This design was run with modified .lib files in place of the original ASAP7 PDK's. Gate delays, capacitances and power were changed (see the excerpt below), so these are not the results of the original ASAP7. The PDK's .lef, .gds and wire RC files are unchanged.

==> src/rtl/mult_pkg.sv <==
`default_nettype none
// ============================================================================
// Module      : mult_pkg
// Description : Shared constants and helpers for the pipelined carry-save
//               array multiplier: pipeline geometry, Baugh-Wooley correction
//               constant and stage-register field layout.
// Revision    : 1.0 - initial release
// ============================================================================
package mult_pkg;

    // Number of array rows evaluated between two pipeline registers
    function automatic int rows_per_stage(input int n, input int stages);
        return n / stages;
    endfunction

    // Legal configuration: N >= 2, STAGES in 1..N and STAGES divides N
    function automatic bit stage_cfg_ok(input int n, input int stages);
        return (n >= 2) && (stages >= 1) && (stages <= n) && ((n % stages) == 0);
    endfunction

    // Baugh-Wooley correction constant, one bit at a time: ones at N and 2N-1
    function automatic logic bw_corr_bit(input int n, input int pos);
        return (pos == n) || (pos == (2 * n - 1));
    endfunction

    // Stage-register layout, LSB first:
    // psum[2N] | carry[N] | x[N] | y[N] | signed | valid
    localparam int SR_PSUM_LSB = 0;

    function automatic int sr_carry_lsb(input int n);
        return 2 * n;
    endfunction

    function automatic int sr_x_lsb(input int n);
        return 3 * n;
    endfunction

    function automatic int sr_y_lsb(input int n);
        return 4 * n;
    endfunction

    function automatic int sr_sgn_bit(input int n);
        return 5 * n;
    endfunction

    function automatic int sr_vld_bit(input int n);
        return 5 * n + 1;
    endfunction

    function automatic int sr_width(input int n);
        return 5 * n + 2;
    endfunction

endpackage
`default_nettype wire

==> src/rtl/mult_row.sv <==
`default_nettype none
// ============================================================================
// Module      : mult_row
// Description : One row of the carry-save array: N AND-gate / full-adder
//               cells folding partial-product row row_idx into the running
//               partial-sum and carry vectors. Purely combinational.
// Revision    : 1.0 - initial release
// ============================================================================
module mult_row
    import mult_pkg::*;
#(
    parameter int N     = 8,
    parameter int IDX_W = $clog2(N)
) (
    input  logic [N-1:0]     x,
    input  logic             y_bit,
    input  logic [2*N-1:0]   psum_in,
    input  logic [N-1:0]     carry_in,
    input  logic             is_signed,
    input  logic [IDX_W-1:0] row_idx,
    output logic [2*N-1:0]   psum_out,
    output logic [N-1:0]     carry_out
);

    // Bit-position width covering 0..2N-1
    localparam int c_pos_w = IDX_W + 1;

    // Invariant: value = psum + sum(carry[j] << (row + j)). Cell j of row i
    // adds psum[i+j], pp[i][j] and carry[j]; its carry lands at weight
    // (i+1)+j, which is exactly where the next row expects carry[j].
    always_comb begin
        logic [c_pos_w-1:0] w_pos;
        logic               w_pp;
        psum_out  = psum_in;
        carry_out = '0;
        w_pos     = '0;
        w_pp      = 1'b0;
        for (int j = 0; j < N; j++) begin
            w_pos = c_pos_w'(row_idx) + c_pos_w'(j);
            w_pp  = x[j] & y_bit;
            // Baugh-Wooley: invert partial products in the MSB row or MSB
            // column, but not the corner bit where both meet
            if (is_signed && ((row_idx == IDX_W'(N - 1)) != (j == N - 1))) begin
                w_pp = ~w_pp;
            end
            psum_out[w_pos] = psum_in[w_pos] ^ w_pp ^ carry_in[j];
            carry_out[j]    = (psum_in[w_pos] & w_pp)
                            | (psum_in[w_pos] & carry_in[j])
                            | (w_pp & carry_in[j]);
        end
    end

endmodule
`default_nettype wire

==> src/rtl/pipe_array_mult.sv <==
`default_nettype none
// ============================================================================
// Module      : pipe_array_mult
// Description : Pipelined carry-save array multiplier with per-transaction
//               signed/unsigned mode and valid/ready handshakes. STAGES
//               register stages, each evaluating N/STAGES array rows; the
//               last stage also does the carry-propagate add into out_z.
// Revision    : 1.0 - initial release
// ============================================================================
module pipe_array_mult
    import mult_pkg::*;
#(
    parameter int N      = 8,
    parameter int STAGES = 4
) (
    input  logic           clk,
    input  logic           rst,
    input  logic           in_valid,
    output logic           in_ready,
    input  logic [N-1:0]   in_x,
    input  logic [N-1:0]   in_y,
    input  logic           in_signed,
    output logic           out_valid,
    input  logic           out_ready,
    output logic [2*N-1:0] out_z
);

    localparam int c_rows     = rows_per_stage(N, STAGES);
    localparam int c_idx_w    = $clog2(N);
    localparam int c_sw       = sr_width(N);
    localparam int c_carry_lsb = sr_carry_lsb(N);
    localparam int c_x_lsb    = sr_x_lsb(N);
    localparam int c_y_lsb    = sr_y_lsb(N);
    localparam int c_sgn_bit  = sr_sgn_bit(N);
    localparam int c_vld_bit  = sr_vld_bit(N);

    if (!stage_cfg_ok(N, STAGES)) begin : g_cfg_check
        $error("pipe_array_mult: STAGES must lie in 1..N and divide N");
    end

    logic             w_adv;
    logic [2*N-1:0]   w_bw_corr;
    // w_src[k] is the word stage k consumes: the inputs for k = 0, else the
    // register of stage k-1
    logic [c_sw-1:0]  w_src [STAGES];

    // Whole pipeline moves together; a stalled output freezes every stage
    assign w_adv    = ~out_valid | out_ready;
    assign in_ready = w_adv;

    genvar b;
    for (b = 0; b < 2 * N; b++) begin : g_corr
        assign w_bw_corr[b] = bw_corr_bit(N, b);
    end

    // Signed transactions start with the correction constant preloaded as the
    // partial sum so no extra adder row is needed
    assign w_src[0] = {in_valid, in_signed, in_y, in_x, {N{1'b0}},
                       (in_signed ? w_bw_corr : {2*N{1'b0}})};

    genvar k, r;
    for (k = 0; k < STAGES; k++) begin : g_stage
        logic [2*N-1:0] w_ps [c_rows+1];
        logic [N-1:0]   w_cy [c_rows+1];
        logic [N-1:0]   w_x;
        logic           w_sgn;
        logic           w_vld;

        assign w_x     = w_src[k][c_x_lsb +: N];
        assign w_sgn   = w_src[k][c_sgn_bit];
        assign w_vld   = w_src[k][c_vld_bit];
        assign w_ps[0] = w_src[k][SR_PSUM_LSB +: 2*N];
        assign w_cy[0] = w_src[k][c_carry_lsb +: N];

        for (r = 0; r < c_rows; r++) begin : g_row
            mult_row #(
                .N     (N),
                .IDX_W (c_idx_w)
            ) u_row (
                .x         (w_x),
                .y_bit     (w_src[k][c_y_lsb + k*c_rows + r]),
                .psum_in   (w_ps[r]),
                .carry_in  (w_cy[r]),
                .is_signed (w_sgn),
                .row_idx   (c_idx_w'(k*c_rows + r)),
                .psum_out  (w_ps[r+1]),
                .carry_out (w_cy[r+1])
            );
        end

        if (k < STAGES - 1) begin : g_mid
            logic [c_sw-1:0] r_stage;

            // Intermediate stage register: carry-save state plus operands
            always_ff @(posedge clk or posedge rst) begin
                if (rst) begin
                    r_stage <= '0;
                end else if (w_adv) begin
                    r_stage <= {w_vld, w_sgn, w_src[k][c_y_lsb +: N], w_x,
                                w_cy[c_rows], w_ps[c_rows]};
                end
            end

            assign w_src[k+1] = r_stage;
        end else begin : g_last
            logic [2*N-1:0] w_prod;

            // Carry vector after the final row sits at weights N..2N-1
            assign w_prod = w_ps[c_rows] + {w_cy[c_rows], {N{1'b0}}};

            // Output register; bubbles leave the previous product in place
            always_ff @(posedge clk or posedge rst) begin
                if (rst) begin
                    out_valid <= 1'b0;
                    out_z     <= '0;
                end else if (w_adv) begin
                    out_valid <= w_vld;
                    if (w_vld) begin
                        out_z <= w_prod;
                    end
                end
            end
        end
    end

endmodule
`default_nettype wire
==> config.mk <==
export PLATFORM = asap7
export DESIGN_NAME = pipe_array_mult
export DESIGN_NICKNAME = d
export VERILOG_FILES = /design/src/rtl/mult_pkg.sv /design/src/rtl/mult_row.sv /design/src/rtl/pipe_array_mult.sv
export SDC_FILE = /design/constraint.sdc
export NUM_CORES = 1
export LEC_CHECK = 0
export ABC_CLOCK_PERIOD_IN_PS = 560
export BUFFER_PORTS_ARGS = -buffer_cell BUFx2_ASAP7_75t_R
export CORE_MARGIN = 1.2
export CORE_UTILIZATION = 30
export CORNER = TC
export CTS_BUF_LIST = BUFx4_ASAP7_75t_R BUFx8_ASAP7_75t_R
export CTS_CLUSTER_DIAMETER = 30
export DETAILED_ROUTE_END_ITERATION = 16
export SKIP_CTS_REPAIR_TIMING = 1
export SYNTH_ARGS = -nofsm -noshare
export SYNTH_HDL_FRONTEND = slang
export SYNTH_SLANG_ARGS = --single-unit
export TC_NLDM_LIB_FILES = /design/modified/asap7sc7p5t_AO_RVT_TT_nldm_211120.lib /design/modified/asap7sc7p5t_INVBUF_RVT_TT_nldm_220122.lib /design/modified/asap7sc7p5t_OA_RVT_TT_nldm_211120.lib /design/modified/asap7sc7p5t_SIMPLE_RVT_TT_nldm_211120.lib /design/modified/asap7sc7p5t_SEQ_RVT_TT_nldm_220123.lib
==> constraint.sdc <==
# times in ps, capacitances in fF
create_clock -name clk -period 560 [get_ports clk]
set_input_delay 56 -clock clk [delete_from_list [all_inputs] [get_ports clk]]
set_output_delay 56 -clock clk [all_outputs]
set_load 5 [all_outputs]
==> asap7_excerpts/config.mk <==
# Excerpt of asap7/config.mk
# A value set with ?= is a default, which the design's own settings replace.
export DONT_USE_CELLS          = *x1p*_ASAP7* *xp*_ASAP7*
export DONT_USE_CELLS          += SDF* ICG*
export PLACE_DENSITY ?= 0.60
export MIN_ROUTING_LAYER       ?= M2
export MIN_CLK_ROUTING_LAYER   ?= M4
export MAX_ROUTING_LAYER       ?= M7
==> asap7_excerpts/tech.lef <==
# Excerpt of asap7/lef/asap7_tech_1x_201209.lef
LAYER M1
  TYPE ROUTING ;
  DIRECTION VERTICAL ;
  PITCH 0.036 ;
  WIDTH 0.018 ;
END M1
LAYER M2
  TYPE ROUTING ;
  DIRECTION HORIZONTAL ;
  WIDTH 0.018 ;
  PITCH 0.045 0.036 ;
END M2
LAYER M3
  TYPE ROUTING ;
  DIRECTION VERTICAL ;
  PITCH 0.036 ;
  WIDTH 0.018 ;
END M3
LAYER M4
  TYPE ROUTING ;
  DIRECTION HORIZONTAL ;
  PITCH 0.048 ;
  WIDTH 0.024 ;
END M4
LAYER M5
  TYPE ROUTING ;
  DIRECTION VERTICAL ;
  PITCH 0.048 ;
  WIDTH 0.024 ;
END M5
LAYER M6
  TYPE ROUTING ;
  DIRECTION HORIZONTAL ;
  PITCH 0.064 ;
  WIDTH 0.032 ;
END M6
LAYER M7
  TYPE ROUTING ;
  DIRECTION VERTICAL ;
  PITCH 0.064 ;
  WIDTH 0.032 ;
  TYPE ROUTING ;
  DIRECTION VERTICAL ;
END M7
# Excerpt of asap7/lef/asap7sc7p5t_28_R_1x_220121a.lef
SITE asap7sc7p5t
  CLASS CORE ;
  SIZE 0.054 BY 0.270 ;
END asap7sc7p5t
==> asap7_excerpts/setRC.tcl <==
# Excerpt of asap7/setRC.tcl
# Resistance in kohm and capacitance in fF, per um of wire. Final timing uses extracted values instead.
set_layer_rc -layer M2 -resistance 4.62311E-02 -capacitance 1.84542E-01
set_layer_rc -layer M3 -resistance 3.63251E-02 -capacitance 1.53955E-01
set_layer_rc -layer M4 -resistance 2.03083E-02 -capacitance 1.89434E-01
set_layer_rc -layer M5 -resistance 1.93005E-02 -capacitance 1.71593E-01
set_layer_rc -layer M6 -resistance 1.18619E-02 -capacitance 1.76146E-01
set_layer_rc -layer M7 -resistance 1.25311E-02 -capacitance 1.47030E-01
set_wire_rc -signal -resistance 3.23151E-02 -capacitance 1.73323E-01
set_wire_rc -clock -resistance 5.13971E-02 -capacitance 1.44549E-01
==> asap7_excerpts/modified/cells.lib <==
/* Modified .lib (not the original ASAP7 values) */
/* An excerpt, not the whole library; the values are the modified ones that the flow read. Cells:
   for some kinds of gate, the type with the most instances after synthesis of the first run. It
   also covers part of the worst setup path after layout of the first run. Some of that path's arcs
   have their delay table, with only the index points near the path's slews and loads. Of an arc's
   conditions, only those that set its delay on the path are kept. The other tables are samples, cut
   to their first index points. Units and nominal conditions, the same in each file, are given once.
   Everything else is left out. */
/* /design/modified/asap7sc7p5t_AO_RVT_TT_nldm_211120.lib (modified) */
library (asap7sc7p5t_AO_RVT_TT_nldm_211120) {
  delay_model : table_lookup;
  capacitive_load_unit (1,ff);
  leakage_power_unit : "1pW";
  time_unit : "1ps";
  voltage_unit : "1V";
  nom_voltage : 0.7;
  lu_table_template (delay_template_7x7_x1) {
    variable_1 : input_net_transition;
    variable_2 : total_output_net_capacitance;
  }
  cell (AOI211x1_ASAP7_75t_R) {
    area : 0.17496;
    pin (Y) {
      direction : output;
      function : "(!A1 * !B * !C) + (!A2 * !B * !C)";
      max_capacitance : 46.08;
      timing () {
        related_pin : "A2";
        timing_sense : negative_unate;
        timing_type : combinational;
        cell_fall (delay_template_7x7_x1) {
          index_1 ("20, 40, 80");
          index_2 ("0.72, 1.44");
          values ( \
            "23.38, 28.4816", \
            "30.2214, 36.4141", \
            "40.2286, 48.0664" \
          );
        }
      }
    }
    pin (A1) {
      direction : input;
      capacitance : 0.960982;
      rise_capacitance : 0.951632;
      fall_capacitance : 0.960982;
    }
    pin (A2) {
      direction : input;
      capacitance : 1.05892;
      rise_capacitance : 1.04045;
      fall_capacitance : 1.05892;
    }
    pin (B) {
      direction : input;
      capacitance : 1.03039;
      rise_capacitance : 1.01435;
      fall_capacitance : 1.03039;
    }
    pin (C) {
      direction : input;
      capacitance : 1.1281;
      rise_capacitance : 1.1281;
      fall_capacitance : 1.12731;
    }
  }
  cell (AOI21x1_ASAP7_75t_R) {
    area : 0.11664;
    leakage_power () {
      value : 156.16;
    }
    pin (Y) {
      direction : output;
      function : "(!A1 * !B) + (!A2 * !B)";
      max_capacitance : 23.04;
    }
    pin (A1) {
      direction : input;
      capacitance : 1.30165;
      rise_capacitance : 1.28563;
      fall_capacitance : 1.30165;
    }
    pin (A2) {
      direction : input;
      capacitance : 1.12705;
      rise_capacitance : 1.12705;
      fall_capacitance : 1.12608;
    }
    pin (B) {
      direction : input;
      capacitance : 1.32721;
      rise_capacitance : 1.32721;
      fall_capacitance : 1.32491;
    }
  }
}
/* /design/modified/asap7sc7p5t_INVBUF_RVT_TT_nldm_220122.lib (modified) */
library (asap7sc7p5t_INVBUF_RVT_TT_nldm_211120) {
  lu_table_template (delay_template_7x7_x1) {
    variable_1 : input_net_transition;
    variable_2 : total_output_net_capacitance;
  }
  cell (BUFx2_ASAP7_75t_R) {
    area : 0.0729;
    leakage_power () {
      value : 203.275;
    }
    pin (Y) {
      direction : output;
      function : "A";
      max_capacitance : 92.16;
      timing () {
        related_pin : "A";
        timing_sense : positive_unate;
        timing_type : combinational;
        cell_rise (delay_template_7x7_x1) {
          index_1 ("5, 10");
          index_2 ("1.44, 2.88, 5.76");
          values ( \
            "18.853, 22.5442, 29.1957", \
            "20.832, 24.4456, 31.219" \
          );
        }
      }
    }
    pin (A) {
      direction : input;
      capacitance : 0.780047;
      rise_capacitance : 0.780047;
      fall_capacitance : 0.779976;
    }
  }
  cell (INVx1_ASAP7_75t_R) {
    area : 0.04374;
    leakage_power () {
      value : 97.7133;
    }
    pin (Y) {
      direction : output;
      function : "!A";
      max_capacitance : 46.08;
      timing () {
        related_pin : "A";
        timing_sense : negative_unate;
        timing_type : combinational;
        cell_rise (delay_template_7x7_x1) {
          index_1 ("80, 160");
          index_2 ("0.72, 1.44");
          values ( \
            "14.1261, 18.8426", \
            "19.1387, 25.6641" \
          );
        }
      }
    }
    pin (A) {
      direction : input;
      capacitance : 0.843102;
      rise_capacitance : 0.843102;
      fall_capacitance : 0.84272;
    }
  }
}
/* /design/modified/asap7sc7p5t_OA_RVT_TT_nldm_211120.lib (modified) */
library (asap7sc7p5t_OA_RVT_TT_nldm_211120) {
  lu_table_template (delay_template_7x7_x1) {
    variable_1 : input_net_transition;
    variable_2 : total_output_net_capacitance;
  }
  cell (OA21x2_ASAP7_75t_R) {
    area : 0.10206;
    leakage_power () {
      value : 181.378;
    }
    pin (Y) {
      direction : output;
      function : "(A1 * B) + (A2 * B)";
      max_capacitance : 92.16;
      timing () {
        related_pin : "A1";
        timing_sense : positive_unate;
        timing_type : combinational;
        cell_rise (delay_template_7x7_x1) {
          index_1 ("5, 10, 20");
          index_2 ("1.44, 2.88");
          values ( \
            "15.7762, 18.5345", \
            "16.9137, 19.6702", \
            "19.3896, 22.1042" \
          );
        }
      }
    }
    pin (A1) {
      direction : input;
      capacitance : 0.64898;
      rise_capacitance : 0.64016;
      fall_capacitance : 0.64898;
    }
    pin (A2) {
      direction : input;
      capacitance : 0.684322;
      rise_capacitance : 0.683191;
      fall_capacitance : 0.684322;
    }
    pin (B) {
      direction : input;
      capacitance : 0.670005;
      rise_capacitance : 0.670005;
      fall_capacitance : 0.66118;
    }
  }
}
/* /design/modified/asap7sc7p5t_SIMPLE_RVT_TT_nldm_211120.lib (modified) */
library (asap7sc7p5t_SIMPLE_RVT_TT_nldm_211120) {
  lu_table_template (delay_template_7x7_x1) {
    variable_1 : input_net_transition;
    variable_2 : total_output_net_capacitance;
  }
  power_lut_template (power_template_7x7_x1) {
    variable_1 : input_transition_time;
    variable_2 : total_output_net_capacitance;
  }
  cell (AND2x2_ASAP7_75t_R) {
    area : 0.08748;
    leakage_power () {
      value : 149.786;
    }
    pin (Y) {
      direction : output;
      function : "(A * B)";
      max_capacitance : 92.16;
      internal_power () {
        related_pin : "B";
        rise_power (power_template_7x7_x1) {
          index_1 ("5, 10");
          index_2 ("1.44, 2.88");
          values ( \
            "0.290661, 0.30382", \
            "0.285047, 0.298061" \
          );
        }
      }
    }
    pin (A) {
      direction : input;
      capacitance : 0.492993;
      rise_capacitance : 0.492993;
      fall_capacitance : 0.479505;
    }
    pin (B) {
      direction : input;
      capacitance : 0.536848;
      rise_capacitance : 0.536546;
      fall_capacitance : 0.536848;
    }
  }
  cell (AND3x1_ASAP7_75t_R) {
    area : 0.08748;
    pin (Y) {
      direction : output;
      function : "(A * B * C)";
      max_capacitance : 46.08;
      timing () {
        related_pin : "A";
        timing_sense : positive_unate;
        timing_type : combinational;
        cell_rise (delay_template_7x7_x1) {
          index_1 ("10, 20");
          index_2 ("1.44, 2.88");
          values ( \
            "34.3264, 42.4472", \
            "37.8266, 46.0273" \
          );
        }
      }
    }
    pin (A) {
      direction : input;
      capacitance : 0.60155;
      rise_capacitance : 0.600884;
      fall_capacitance : 0.60155;
    }
    pin (B) {
      direction : input;
      capacitance : 0.564075;
      rise_capacitance : 0.564075;
      fall_capacitance : 0.551923;
    }
    pin (C) {
      direction : input;
      capacitance : 0.563336;
      rise_capacitance : 0.563336;
      fall_capacitance : 0.550063;
    }
  }
  cell (FAx1_ASAP7_75t_R) {
    area : 0.20412;
    leakage_power () {
      value : 227.042;
    }
    pin (CON) {
      direction : output;
      function : "(!A * !B) + (!A * !CI) + (!B * !CI)";
      max_capacitance : 46.08;
      internal_power () {
        related_pin : "CI";
        when : "(!A * B)";
        rise_power (power_template_7x7_x1) {
          index_1 ("5, 10");
          index_2 ("0.72, 1.44, 2.88");
          values ( \
            "0.313882, 0.315101, 0.316255", \
            "0.311662, 0.312735, 0.314155" \
          );
        }
      }
    }
    pin (SN) {
      direction : output;
      function : "(A * B * !CI) + (A * !B * CI) + (!A * B * CI) + (!A * !B * !CI)";
      max_capacitance : 46.08;
      timing () {
        related_pin : "B";
        timing_sense : positive_unate;
        timing_type : combinational;
        when : "(!A * CI)";
        cell_fall (delay_template_7x7_x1) {
          index_1 ("40, 80, 160");
          index_2 ("1.44, 2.88, 5.76");
          values ( \
            "53.1685, 76.6334, 123.21", \
            "63.9316, 88.419, 134.833", \
            "79.5094, 107.749, 157.337" \
          );
        }
      }
    }
    pin (A) {
      direction : input;
      capacitance : 2.66736;
      rise_capacitance : 2.662;
      fall_capacitance : 2.66736;
    }
    pin (B) {
      direction : input;
      capacitance : 2.9152;
      rise_capacitance : 2.91396;
      fall_capacitance : 2.9152;
    }
    pin (CI) {
      direction : input;
      capacitance : 2.18191;
      rise_capacitance : 2.17876;
      fall_capacitance : 2.18191;
    }
  }
  cell (NAND2x1_ASAP7_75t_R) {
    area : 0.08748;
    leakage_power () {
      value : 113.132;
    }
    pin (Y) {
      direction : output;
      function : "(!A) + (!B)";
      max_capacitance : 46.08;
      timing () {
        related_pin : "A";
        timing_sense : negative_unate;
        timing_type : combinational;
        cell_rise (delay_template_7x7_x1) {
          index_1 ("5, 10, 20");
          index_2 ("0.72, 1.44");
          values ( \
            "8.19791, 10.5396", \
            "9.55307, 11.9717", \
            "12.4431, 14.8161" \
          );
        }
      }
    }
    pin (A) {
      direction : input;
      capacitance : 1.34665;
      rise_capacitance : 1.34665;
      fall_capacitance : 1.2974;
    }
    pin (B) {
      direction : input;
      capacitance : 1.34685;
      rise_capacitance : 1.34483;
      fall_capacitance : 1.34685;
    }
  }
  cell (NOR2x1_ASAP7_75t_R) {
    area : 0.08748;
    leakage_power () {
      value : 111.605;
    }
    pin (Y) {
      direction : output;
      function : "(!A * !B)";
      max_capacitance : 46.08;
      timing () {
        related_pin : "A";
        timing_sense : negative_unate;
        timing_type : combinational;
        cell_rise (delay_template_7x7_x1) {
          index_1 ("5, 10, 20");
          index_2 ("0.72, 1.44");
          values ( \
            "6.64724, 8.65669", \
            "7.72415, 9.74946", \
            "9.43397, 11.6876" \
          );
        }
      }
    }
    pin (A) {
      direction : input;
      capacitance : 1.1816;
      rise_capacitance : 1.13722;
      fall_capacitance : 1.1816;
    }
    pin (B) {
      direction : input;
      capacitance : 1.20027;
      rise_capacitance : 1.20027;
      fall_capacitance : 1.19736;
    }
  }
  cell (OR2x2_ASAP7_75t_R) {
    area : 0.08748;
    leakage_power () {
      value : 159.197;
    }
    pin (Y) {
      direction : output;
      function : "(A) + (B)";
      max_capacitance : 92.16;
      timing () {
        related_pin : "B";
        timing_sense : positive_unate;
        timing_type : combinational;
        cell_fall (delay_template_7x7_x1) {
          index_1 ("20, 40, 80, 160");
          index_2 ("1.44, 2.88");
          values ( \
            "18.3055, 20.5999", \
            "22.2883, 24.6171", \
            "27.9089, 30.3416", \
            "35.5792, 38.2152" \
          );
        }
      }
    }
    pin (A) {
      direction : input;
      capacitance : 0.618195;
      rise_capacitance : 0.604459;
      fall_capacitance : 0.618195;
    }
    pin (B) {
      direction : input;
      capacitance : 0.635332;
      rise_capacitance : 0.635332;
      fall_capacitance : 0.633862;
    }
  }
  cell (TIEHIx1_ASAP7_75t_R) {
    area : 0.04374;
    leakage_power () {
      value : 0.929443;
    }
    pin (H) {
      direction : output;
      function : "1";
    }
  }
  cell (XNOR2x2_ASAP7_75t_R) {
    area : 0.16038;
    leakage_power () {
      value : 212.883;
    }
    pin (Y) {
      direction : output;
      function : "(A * B) + (!A * !B)";
      max_capacitance : 92.16;
      timing () {
        related_pin : "A";
        timing_sense : positive_unate;
        timing_type : combinational;
        when : "B";
        cell_rise (delay_template_7x7_x1) {
          index_1 ("5, 10, 20");
          index_2 ("1.44, 2.88");
          values ( \
            "21.0035, 24.5481", \
            "22.1109, 25.655", \
            "24.2671, 27.7996" \
          );
        }
      }
    }
    pin (A) {
      direction : input;
      capacitance : 1.07965;
      rise_capacitance : 1.07492;
      fall_capacitance : 1.07965;
    }
    pin (B) {
      direction : input;
      capacitance : 1.04379;
      rise_capacitance : 1.04379;
      fall_capacitance : 0.927705;
    }
  }
}
/* /design/modified/asap7sc7p5t_SEQ_RVT_TT_nldm_220123.lib (modified) */
library (asap7sc7p5t_SEQ_RVT_TT_nldm_220123) {
  lu_table_template (delay_template_7x7) {
    variable_1 : input_net_transition;
    variable_2 : total_output_net_capacitance;
  }
  power_lut_template (passive_power_template_7x1) {
    variable_1 : input_transition_time;
  }
  cell (DFFASRHQNx1_ASAP7_75t_R) {
    area : 0.37908;
    leakage_power () {
      value : 450.146;
    }
    pin (QN) {
      direction : output;
      function : "IQN";
      max_capacitance : 46.08;
      timing () {
        related_pin : "CLK";
        timing_sense : non_unate;
        timing_type : rising_edge;
        cell_fall (delay_template_7x7) {
          index_1 ("10, 20, 40");
          index_2 ("11.52, 23.04");
          values ( \
            "77.9955, 107.075", \
            "80.5192, 109.6", \
            "84.7845, 113.843" \
          );
        }
      }
    }
    pin (CLK) {
      direction : input;
      capacitance : 0.467528;
      rise_capacitance : 0.467528;
      fall_capacitance : 0.465707;
      internal_power () {
        when : "(!D * !RESETN * !SETN * !QN)";
        rise_power (passive_power_template_7x1) {
          index_1 ("5, 10, 20");
          values ( \
            "0.331097, 0.327494, 0.321443" \
          );
        }
      }
    }
    pin (D) {
      direction : input;
      capacitance : 0.567296;
      rise_capacitance : 0.567296;
      fall_capacitance : 0.564343;
    }
    pin (RESETN) {
      direction : input;
      capacitance : 0.747188;
      rise_capacitance : 0.747188;
      fall_capacitance : 0.744697;
    }
    pin (SETN) {
      direction : input;
      capacitance : 1.09024;
      rise_capacitance : 1.08801;
      fall_capacitance : 1.09024;
    }
    ff (IQN,IQNN) {
      clear : "!SETN";
      clocked_on : "CLK";
      next_state : "!D";
      preset : "!RESETN";
    }
  }
}
(results with the modified .lib)
* Word level (Yosys, flattened, before mapping)
Index checks and enable logic that the tools add are counted.
** Word-level totals
- Register bits :: 143
- Latch bits :: 0
- RAM bits :: 0
- Memory bits (read-only) :: 0
- Input bits :: 21
- Output and inout bits :: 18
- Logic and storage cells :: 510
- Memories kept :: 0
** Cells by class
- Add/sub/neg operators :: 1
- Multipliers :: 0
- Div/mod/pow operators :: 0
- $lt $le $gt $ge :: 0
- Equality and inequality tests :: 0
- Shifts and indexed selects :: 0
- Muxes and demuxes :: 15
- Bitwise gates (word level) :: 488
- Reduce and logical (&&, ||, !) cells :: 1
** Operator list (count)
- 1-bit bitwise AND :: 240
- 1-bit bitwise XOR :: 120
- 1-bit OR :: 113
- 16-bit adder :: 1
- 16-bit 2-to-1 mux :: 1
- 1-bit NOT :: 15
- 1-bit 2-to-1 mux :: 14
- 2-bit AND reduction :: 1

* Depth between registers and ports, before layout
Gate-level depths: netlist of the first run.
- Depth in word-level cells :: 10
- Mapped depth :: 12
- Depth with buffers taken out :: 11

* Modules after synthesis
From an unflattened synthesis of the first run, not the netlist that was laid out.
** Second synthesis, totals
- Cells, all modules :: 2274
- Area total of the unflattened synthesis :: 266.537 um2
** By module, submodules not included
- mult_row at g_stage[0].g_row[0].u_row ... :: times used 7, cells each 211, area an instance 22.803 um2, sequential area each 0.000 um2
- pipe_array_mult :: times used 1, cells each 585, area an instance 86.080 um2, sequential area each 49.659 um2
- mult_row at g_stage[3].g_row[1].u_row :: times used 1, cells each 212, area an instance 20.835 um2, sequential area each 0.000 um2

* Worst setup path before layout of the first run
OpenSTA, ideal clock, no wires.
- Path kind :: register to register
- Start :: register g_stage[2].g_mid.r_stage[38]
- End :: register out_z[15]
- Setup time :: 20.1 ps
- Arrival time :: 466.0 ps
- Data required time :: 539.9 ps
- Path slack :: 73.9 ps
- Cell stages (with the launch flop) :: 11
- Path buffers :: 1
- Period minus slack after synthesis :: 486.1 ps
- Path through :: DFFASRHQNx1 -> BUFx2 -> OR2x2 -> FAx1 -> FAx1 -> INVx1 -> AO22x1 -> AO31x2 -> AND3x1 -> AOI211x1 -> AOI211x1
** On the way
- Word-level cells in the longest chain between the ends :: 10
- Elaborated cells between the ends (all ways) :: 113
- Those cells by class :: add/sub: 1; mux: 1; bitwise: 111
** Ends and longest elaborated chain
- start: declaration :: line pipe_array_mult.sv:92 : logic [c_sw-1:0] r_stage;
- start signal: assignment :: line pipe_array_mult.sv:99 : r_stage <= {w_vld, w_sgn, w_src[k][c_y_lsb +: N], w_x,
- 1-bit bitwise AND :: line mult_row.sv:40 : w_pp = x[j] & y_bit;
- 1-bit NOT :: line mult_row.sv:44 : w_pp = ~w_pp;
- 1-bit 2-to-1 mux :: line mult_row.sv:43 : if (is_signed && ((row_idx == IDX_W'(N - 1)) != (j == N - 1))) begin
- 1-bit bitwise AND :: line mult_row.sv:47 : carry_out[j] = (psum_in[w_pos] & w_pp)
- 1-bit OR :: line mult_row.sv:48 : | (psum_in[w_pos] & carry_in[j])
- 1-bit OR :: line mult_row.sv:49 : | (w_pp & carry_in[j]);
- 1-bit bitwise AND :: line mult_row.sv:48
- 1-bit OR :: line mult_row.sv:48
- 1-bit OR :: line mult_row.sv:49
- 16-bit adder (*) :: line pipe_array_mult.sv:109 : assign w_prod = w_ps[c_rows] + {w_cy[c_rows], {N{1'b0}}};
- end signal: assignment :: line pipe_array_mult.sv:119 : out_z <= w_prod;
- end: declaration :: line pipe_array_mult.sv:25 : output logic [2*N-1:0] out_z
Mark *: on every way between the ends. The rest lies on a longest branch, timed or not.
A chain may end at the register's enable or synchronous reset.

* Worst setup path in the final report of the first run
Same ends and word-level chain as after synthesis.

* Use of the excerpt's cells after synthesis of the first run
** Cells by type
- DFFASRHQNx1 :: count 116, area 43.973 um2
- INVx1 :: count 74, area 3.237 um2
- AND2x2 :: count 64, area 5.599 um2
- NOR2x1 :: count 57, area 4.986 um2
- AOI21x1 :: count 45, area 5.249 um2
- FAx1 :: count 43, area 8.777 um2
- NAND2x1 :: count 42, area 3.674 um2
- XNOR2x2 :: count 32, area 5.132 um2
- OA21x2 :: count 31, area 3.164 um2
- BUFx2 :: count 31, area 2.260 um2
- OR2x2 :: count 19, area 1.662 um2
- AND3x1 :: count 6, area 0.525 um2
- AOI211x1 :: count 2, area 0.350 um2
- TIEHIx1 :: count 1, area 0.044 um2
- other types (16) :: count 78, area 8.281 um2
- total :: count 641, area 96.913 um2

* Worst setup path after layout of the first run, arc by arc
With extracted wires. A load is pins plus wire; the timer also models wire resistance, so a delay can differ from the table's value at that load.
** Launch
- Path kind :: register to register
- Launch clock arrival :: 97.1 ps
** Arcs
- DFFASRHQNx1 :: arc CLK to QN, transitions rise to fall, input wire delay 0.0 ps, input transition 17.5 ps, fanout 14, load capacitance 12.54 fF, arc delay 81.9 ps, output arrival 179.0 ps
- OR2x2 :: arc B to Y, transitions fall to fall, input wire delay 0.9 ps, input transition 77.8 ps, fanout 1, load capacitance 2.23 fF, arc delay 28.9 ps, output arrival 208.8 ps
- FAx1 :: arc CI to SN, transitions fall to fall, input wire delay 0.1 ps, input transition 10.8 ps, fanout 1, load capacitance 2.97 fF, arc delay 69.9 ps, output arrival 278.8 ps
- FAx1 :: arc B to SN, transitions fall to fall, input wire delay 0.2 ps, input transition 78.6 ps, fanout 3, load capacitance 4.86 fF, arc delay 118.3 ps, output arrival 397.3 ps
- INVx1 :: arc A to Y, transitions fall to rise, input wire delay 0.2 ps, input transition 125.4 ps, fanout 1, load capacitance 0.57 fF, arc delay 15.8 ps, output arrival 413.3 ps
- AO22x1 :: arc B2 to Y, transitions rise to rise, input wire delay 0.0 ps, input transition 18.7 ps, fanout 2, load capacitance 2.62 fF, arc delay 40.1 ps, output arrival 453.5 ps
- AO31x2 :: arc A3 to Y, transitions rise to rise, input wire delay 0.2 ps, input transition 35.9 ps, fanout 2, load capacitance 2.08 fF, arc delay 33.5 ps, output arrival 487.1 ps
- AND3x1 :: arc A to Y, transitions rise to rise, input wire delay 0.1 ps, input transition 19.5 ps, fanout 2, load capacitance 2.05 fF, arc delay 41.1 ps, output arrival 528.3 ps
- AOI211x1 :: arc A2 to Y, transitions rise to fall, input wire delay 0.2 ps, input transition 31.0 ps, fanout 1, load capacitance 1.12 fF, arc delay 30.3 ps, output arrival 558.8 ps
- AOI211x1 :: arc B to Y, transitions fall to rise, input wire delay 0.1 ps, input transition 34.3 ps, fanout 1, load capacitance 0.63 fF, arc delay 22.3 ps, output arrival 581.2 ps
** End of the path
- Arrival time :: 581.2 ps
- Data required time :: 639.3 ps
- Path slack :: 58.1 ps

(results with the modified .lib)
==> results.py, run 1 <==
metrics = {
    "outcome": {
        "status": "complete, no violations",
    },
    "yosys": {
        "yosysUniqueCellTypes": 30,
        "synth-seq-cells": 116,
        "ys.flop_type": "DFFASRHQNx1",
        "async_flop_share_pct": 100,
        "yosys_warnings": 1,
        "syn_avg_cell_area_um2": 0.151,
        "netlist_area_um2": 96.9,
        "seq_area_frac_synth_pct": 45.4,
        "synthesis.instances": 641,
    },
    "timing": {
        "max_slew_margin_pct": 16.4,
        "setup_viol": 0,
        "finalCritPeriodShare_pct": 89.6,
        "tightest_slew_ps": 268,
        "period_needed_ps": 502,
        "clock.fmax_mhz": 1990,
        "tns_ps": 0,
        "hold_violations": 0,
        "skew_ps": 7.31,
        "rsz0062_at_grt": "false",
        "slew_viol_final": 0,
    },
    "grt": {
        "grt_pass1_vias": 5276,
        "track_usage_pct": 4.76,
        "grt_pass1_wl_um": 2590,
        "grt_max_degree": 77,
        "grt_remaining_overflow": 0,
    },
    "final_layout": {
        "syn_to_final_growth_pct": 15.6,
        "final_cell_mix": "116 x DFFASRHQNx1, 116 x TIEHIx1, 75 x INVx1, 64 x AND2x2, 57 x NOR2x1",
        "final_cells": 947,
        "fin_area_um2": 112,
        "n_antenna_cell": 0,
        "drive_gt1_share_pct": 30.2,
        "final_util_pct": 35.1,
        "nFillCells": 1543,
        "nets": 866,
    },
    "routing": {
        "dr.first_iter.drc_count": 115,
        "route.detailed.drc": 0,
        "ant_nets": 0,
        "wl_um": 1520,
        "routed_via_density": 5.93,
        "dr.pass1.iters": 3,
        "post_drt_wl_per_cell_um": 1.60,
        "vias": 5617,
    },
    "die": {
        "fp.dieH_um": 20.4,
        "pin_count": 39,
        "core_area_um2": 319,
        "die-width_um": 20.4,
        "die_area_um2": 415,
        "placementRows": 66,
        "start_util_pct": 30.3,
    },
    "clocking": {
        "numCtsBuffers": 17,
        "clk_pin_slew_ps": 18,
        "insertion_delay_ps": 100,
        "cts_htree_levels": 4,
        "cts_sinks": 116,
        "cts_tree": "done",
        "cts-root-buf": "BUFx4",
        "clk_path_buf_depth": 2,
    },
    "setup_path": {
        "reg2reg_slack_ps": 58,
        "start_kind": "register",
        "end_kind": "register",
        "cp_max_fo": 14,
        "r2r_end": "out_z[15]",
        "arrival_ps": 581,
        "critPathKind": "register to register",
        "reg2reg_depth": 9,
        "cp_data_required_time_ps": 639,
        "r2r-start": "g_stage[2].g_mid.r_stage[38]",
    },
    "placement": {
        "place_congestion": 0.519,
        "io_buffers": 38,
        "dpl.hpwl_um": 1090,
        "place_area_um2": 107,
        "dp.cells": 897,
    },
    "job": {
        "drv_cap": 0,
    },
    "min_path": {
        "min_path_type": "primary input to async pin",
    },
}
[final cells by class]
type                       instances  area [um2]  share of cell area [%]
multi-input combinational        418        47.3                    42.2
clock buffer                      20        3.35                    2.99
sequential                       116        44.0                    39.2
timing repair buffer              59        4.46                    3.98
inverter                          74        3.28                    2.93
tap                              132        3.85                    3.44
clock inverter                    12       0.802                   0.716
tie                              116        5.07                    4.53
[stage by stage]
| stage | setup slack, ps | hold WS (ps) |
|---|---|---|
| global placement | 65.7 | 48.2 |
| finish | 58.1 | 3.59 |
| detailed placement | 58.0 | 48.5 |
| global route | 42.6 | 0.522 |
| floorplan | 73.9 | 46.8 |
| CTS | 56.2 | -24.5 |
[synth_stat cells (3+ instances only)]
master	instances	area (um2)
DFFASRHQNx1	116	44.0
INVx1	74	3.24
AND2x2	64	5.60
NOR2x1	57	4.99
AOI21x1	45	5.25
AO21x1	44	3.85
FAx1	43	8.78
NAND2x1	42	3.67
XNOR2x2	32	5.13
BUFx2	31	2.26
OA21x2	31	3.16
OR2x2	19	1.66
AND3x1	6	0.525
AO32x1	5	0.583
AO22x1	3	0.394
MAJx2	3	0.394
OR3x1	3	0.262
OR4x1	3	0.306
[worst max-delay path by stage]
stage,startpoint,end,slack (ps),cells past startpoint
global placement,g_stage[2].g_mid.r_stage[38],out_z[15],66,9
detailed placement,g_stage[2].g_mid.r_stage[38],out_z[15],58,9
floorplan,g_stage[2].g_mid.r_stage[38],out_z[15],74,10
finish,g_stage[2].g_mid.r_stage[38],out_z[15],58,9
global route,g_stage[2].g_mid.r_stage[38],out_z[15],43,9
CTS,g_stage[2].g_mid.r_stage[38],out_z[15],56,9
[worst max-delay path, cell delays in order (launching register included)]
cell and delay, ps:
DFFASRHQNx1 82, OR2x2 29, FAx1 70, FAx1 118, INVx1 16, AO22x1 40
AO31x2 33, AND3x1 41, AOI211x1 30, AOI211x1 22
[kinds of logic after synthesis]
family	after synthesis	share of synthesized area, %
AND/OR/NAND/NOR	196	17.8
buffers and inverters	106	5.82
XOR/XNOR	33	5.48
adder cells (fa/ha/maj)	46	9.46
AO/OA/AOI/OAI	143	16.1
flip-flops	116	45.4
other	1	0.0451
[layer usage]
layer  share of wire (%)  wire, um  global-route usage [%]  up-vias
M2                    43       658                    11.4     3258
M5                   2.2        33                    1.43        0
M6                     0         0                       0        0
M3                    48       725                    8.87      182
M7                     0         0                       0        -
M4                   6.6       100                    1.72       37
M1                     -         -                       -     2140
[registers in the layout (all words and copies together), names as in the netlist]
signal / count
out_z: 16
out_valid: 1
g_stage.g_mid.r_stage: 99
Power of run 1 is left out: the tool's default activity adds up to more than one toggle a clock period on the data nets, which glitch-free logic cannot reach.
==> inputs of run 2 (changes only) <==
Settings changed: CORE_MARGIN 1.2 to 1.
(results with the modified .lib)
==> results.py, run 2 (synthesized netlist as in run 1, its figures left out) <==
metrics = {
    "min_path": {
        "min_path_type": "primary input to register",
    },
    "setup_path": {
        "cpMostUsedCell": "FAx1",
        "cp-endpoint": "out_z[14]",
        "end_kind": "register",
        "worst-path-buf-inv": 0,
        "cp_slowest_stage_delay_ps": 114,
        "r2r_end": "out_z[14]",
        "cp_num_cells": 9,
        "cp_data_required_time_ps": 650,
        "reg2reg_depth": 9,
        "start_kind": "register",
        "r2r-start": "g_stage[2].g_mid.r_stage[38]",
        "critPathKind": "register to register",
        "cpMaxStageDelayCell": "FAx1",
        "reg2reg_slack_ps": 58,
        "path_delay_family": "adder cells",
        "cp_max_fo": 14,
        "startpoint": "g_stage[2].g_mid.r_stage[38]",
        "path_cells": "OR2x2 -> FAx1 -> FAx1 -> FAx1 -> AO21x1 -> AO221x1 -> NAND2x1 -> XNOR2x2 -> OA21x2",
        "arrival_ps": 592,
    },
    "final_layout": {
        "final-seq-area_um2": 44.0,
        "multi_input_area_um2": 47.3,
        "largest_registers": "g_stage.g_mid.r_stage: 99 flops, out_z: 16 flops, out_valid: 1 flops",
        "largest_reg_flops": 99,
        "n_antenna_cell": 0,
        "syn_to_final_growth_pct": 16.1,
        "largest-register": "g_stage.g_mid.r_stage",
        "nFillCells": 1545,
        "final_cell_mix": "116 x DFFASRHQNx1, 116 x TIEHIx1, 76 x INVx1, 64 x AND2x2, 57 x NOR2x1",
        "nets": 866,
        "drive_gt1_share_pct": 30.1,
    },
    "routing": {
        "wl_um": 1540,
        "route.detailed.drc": 0,
        "dr.pass1.iters": 3,
        "ant_nets": 0,
        "dr.first_iter.drc_count": 135,
        "post_drt_wl_per_cell_um": 1.63,
        "vias": 5673,
        "routed_via_density": 5.99,
    },
    "timing": {
        "rsz0062_at_grt": "false",
        "period_needed_ps": 502,
        "max_slew_margin_pct": 22.2,
        "hold_violations": 0,
        "slew_viol_final": 0,
        "setup_viol": 0,
        "tightest_slew_ps": 249,
        "clock.fmax_mhz": 1990,
        "finalCritPeriodShare_pct": 89.6,
        "tns_ps": 0,
        "skew_ps": 8.40,
    },
    "grt": {
        "grt_max_degree": 72,
        "grt_pass1_wl_um": 2640,
        "grt_remaining_overflow": 0,
        "grt_pass1_vias": 5270,
        "track_usage_pct": 4.95,
    },
    "die": {
        "core_area_um2": 319,
        "pin_count": 39,
        "die_area_um2": 399,
        "start_util_pct": 30.3,
        "fp.dieH_um": 20.0,
        "die-width_um": 20.0,
        "placementRows": 66,
    },
    "placement": {
        "place_congestion": 0.545,
        "dpl.hpwl_um": 1130,
        "io_buffers": 38,
    },
    "clocking": {
        "cts-root-buf": "BUFx4",
        "insertion_delay_ps": 99,
        "numCtsBuffers": 17,
        "clk_pin_slew_ps": 18,
        "cts_sinks": 116,
        "cts_tree": "done",
        "cts_htree_levels": 4,
        "clk_path_buf_depth": 2,
    },
    "outcome": {
        "status": "complete, no violations",
    },
    "job": {
        "drv_cap": 0,
    },
}
[run 2: cell count changes in the layout (fill, tap and decap cells not counted)]
cell and change:
BUFx24 +1, INVx4 -3, BUFx2 -2, BUFx4 +2
BUFx3 +1, INVx2 -1, INVx1 +1, BUFx8 +1
[run 2: layer usage]
| layer | track usage (%) | vias to the layer above | routed length (um) |
|---|---|---|---|
| M1 | - | 2146 | - |
| M2 | 12.2 | 3338 | 686 |
| M3 | 9.28 | 158 | 748 |
| M4 | 1.40 | 31 | 75 |
| M5 | 1.41 | 0 | 33 |
| M6 | 0 | 0 | 0 |
| M7 | 0 | - | 0 |
[run 2: area by class of cell]
cell class | instances | share of cell area (%)
Clock buffer | 23 | 3.32
Clock inverter | 9 | 0.466
Inverter | 74 | 2.92
Multi-Input combinational cell | 418 | 42.0
Sequential cell | 116 | 39.1
Tap cell | 132 | 3.42
Tie cell | 116 | 4.51
Timing Repair Buffer | 59 | 4.30
[run 2: per-stage QoR]
step                utilization (%)  cells  instance area, um2  worst slack, ps  hold WS (ps)
global placement               33.4    898                 107             65.3          47.6
global route                   35.2    947                 113             38.6        0.0799
floorplan                         -    756                 102             73.9          46.8
CTS                            34.9    931                 111             58.9         -21.9
detailed placement             33.5    899                 107             59.8          48.7
finish                         35.2    947                 113             58.3          5.13
[run 2: tightest hold or removal path, stage by stage]
cell,delay [ps]
BUFx2,17
BUFx2,19
AO21x1,23
[run 2: how the worst min path moves through the flow]
stage	start	endpoint	slack (ps)	cells after the start
after detailed placement	g_stage[1].g_mid.r_stage[41]	g_stage[2].g_mid.r_stage[41]	49	1
after CTS	out_ready	g_stage[1].g_mid.r_stage[23]	-22	3
after global placement	g_stage[1].g_mid.r_stage[1]	g_stage[2].g_mid.r_stage[1]	48	1
after floorplan	g_stage[1].g_mid.r_stage[1]	g_stage[2].g_mid.r_stage[1]	47	1
after global routing	in_valid	g_stage[0].g_mid.r_stage[41]	0.08	3
final	in_y[5]	g_stage[0].g_mid.r_stage[37]	5	3
Power of run 2 is left out for the same reason.
==> inputs of run 3 (changes only) <==
Settings changed: PLACE_DENSITY from default to 0.51.
(results with the modified .lib)
==> results.py, run 3 (synthesized netlist as in run 1, its figures left out) <==
metrics = {
    "setup_path": {
        "end_kind": "register",
        "r2r-start": "g_stage[2].g_mid.r_stage[38]",
        "cp_max_fo": 14,
        "cp_data_required_time_ps": 645,
        "critPathKind": "register to register",
        "start_kind": "register",
        "reg2reg_depth": 8,
        "reg2reg_slack_ps": 65,
        "r2r_end": "out_z[15]",
        "arrival_ps": 579,
        "startpoint": "g_stage[2].g_mid.r_stage[38]",
    },
    "final_layout": {
        "n_antenna_cell": 0,
        "syn_to_final_growth_pct": 16.3,
        "largest_registers": "g_stage.g_mid.r_stage: 99 flops, out_z: 16 flops, out_valid: 1 flops",
        "final_cell_mix": "116 x DFFASRHQNx1, 116 x TIEHIx1, 72 x INVx1, 64 x AND2x2, 60 x BUFx2",
        "largest-register": "g_stage.g_mid.r_stage",
        "nets": 871,
        "largest_reg_flops": 99,
        "drive_gt1_share_pct": 31.0,
    },
    "die": {
        "die-width_um": 20.0,
        "pin_count": 39,
        "start_util_pct": 30.3,
        "core_area_um2": 319,
        "placementRows": 66,
        "die_area_um2": 399,
        "fp.dieH_um": 20.0,
    },
    "timing": {
        "whs_ps": 6.07,
        "setup_viol": 0,
        "skew_ps": 6.20,
        "tightest_slew_ps": 241,
        "finalCritPeriodShare_pct": 88.3,
        "tns_ps": 0,
        "period_needed_ps": 495,
        "max_slew_margin_pct": 24.6,
        "clock.fmax_mhz": 2020,
        "slew_viol_final": 0,
        "hold_violations": 0,
        "rsz0062_at_grt": "false",
    },
    "routing": {
        "wl_m4_um": 81,
        "m2_length_um": 712,
        "dr.pass1.iters": 3,
        "ant_nets": 0,
        "post_drt_wl_per_cell_um": 1.67,
        "wl_um": 1590,
        "dr.first_iter.drc_count": 146,
        "route.detailed.drc": 0,
        "m3_length_um": 764,
        "routed_via_density": 5.88,
        "vias": 5601,
    },
    "clocking": {
        "numCtsBuffers": 17,
        "cts-root-buf": "BUFx4",
        "cts_sinks": 116,
        "cts_htree_levels": 4,
        "cts_tree": "done",
        "clk_path_buf_depth": 2,
        "insertion_delay_ps": 99,
        "clk_pin_slew_ps": 18,
    },
    "grt": {
        "grt_remaining_overflow": 0,
        "grt_pass1_wl_um": 2700,
        "track_usage_pct": 5.18,
        "grt_max_degree": 85,
        "grt_pass1_vias": 5331,
    },
    "job": {
        "drv_cap": 0,
    },
    "min_path": {
        "hold_path.startpoint": "in_valid",
        "min_path_type": "primary input to register",
        "hold_end": "g_stage[0].g_mid.r_stage[41]",
        "min_path_cells": 3,
    },
    "placement": {
        "place_congestion": 0.520,
        "io_buffers": 38,
        "dpl.hpwl_um": 1120,
    },
    "outcome": {
        "status": "complete, no violations",
    },
}
run 3: cell count changes in the layout (fill, tap and decap cells not counted), sizes merged:
cell,change
INV,+1
BUF,+4
run 3: layout make-up:
class                   instances  area, um2
inverters                      74       3.28
tie cells                     116       5.07
repair buffers                 64       4.84
well taps                     132       3.85
clock buffers                  22       3.78
clock inverters                10      0.656
fillers                      1602        207
flip-flops and latches        116       44.0
multi-input cells             418       47.3
run 3: worst max-delay path by stage:
| stage | end | depth (start not counted) | slack, ps |
|---|---|---|---|
| 3_5_place_dp | out_z[15] | 9 | 56 |
| 4_1_cts | out_z[15] | 9 | 59 |
| 6_report | out_z[15] | 8 | 65 |
| 5_1_grt | out_z[15] | 8 | 39 |
| 2_1_floorplan | out_z[15] | 10 | 74 |
| 3_3_place_gp | out_z[15] | 9 | 64 |
run 3: metrics by stage:
stage / cells / instance area, um2 / util [%] / setup WS, ps
detailed placement: 898 / 107 / 33.4 / 56.2
finish: 952 / 113 / 35.3 / 65.3
global placement: 898 / 107 / 33.4 / 63.7
floorplan: 756 / 102 / - / 73.9
CTS: 930 / 111 / 34.8 / 58.8
global route: 952 / 113 / 35.3 / 38.9
run 3: critical path, stage by stage (launching register included):
cell and delay (ps):
DFFASRHQNx1 84, NOR2x1 23, FAx1 75, FAx1 109, AO221x1 59, AO31x2 37
AND3x1 41, AOI211x1 30, AOI211x1 22
run 3: routing by layer:
layer	track usage, %	vias to the layer above	share of wire [%]
M1	-	2150	-
M2	12.5	3273	45
M3	9.71	141	48
M4	1.84	37	5.1
M5	1.43	0	2.1
M6	0	0	0
M7	0	-	0
Power of run 3 is left out for the same reason.
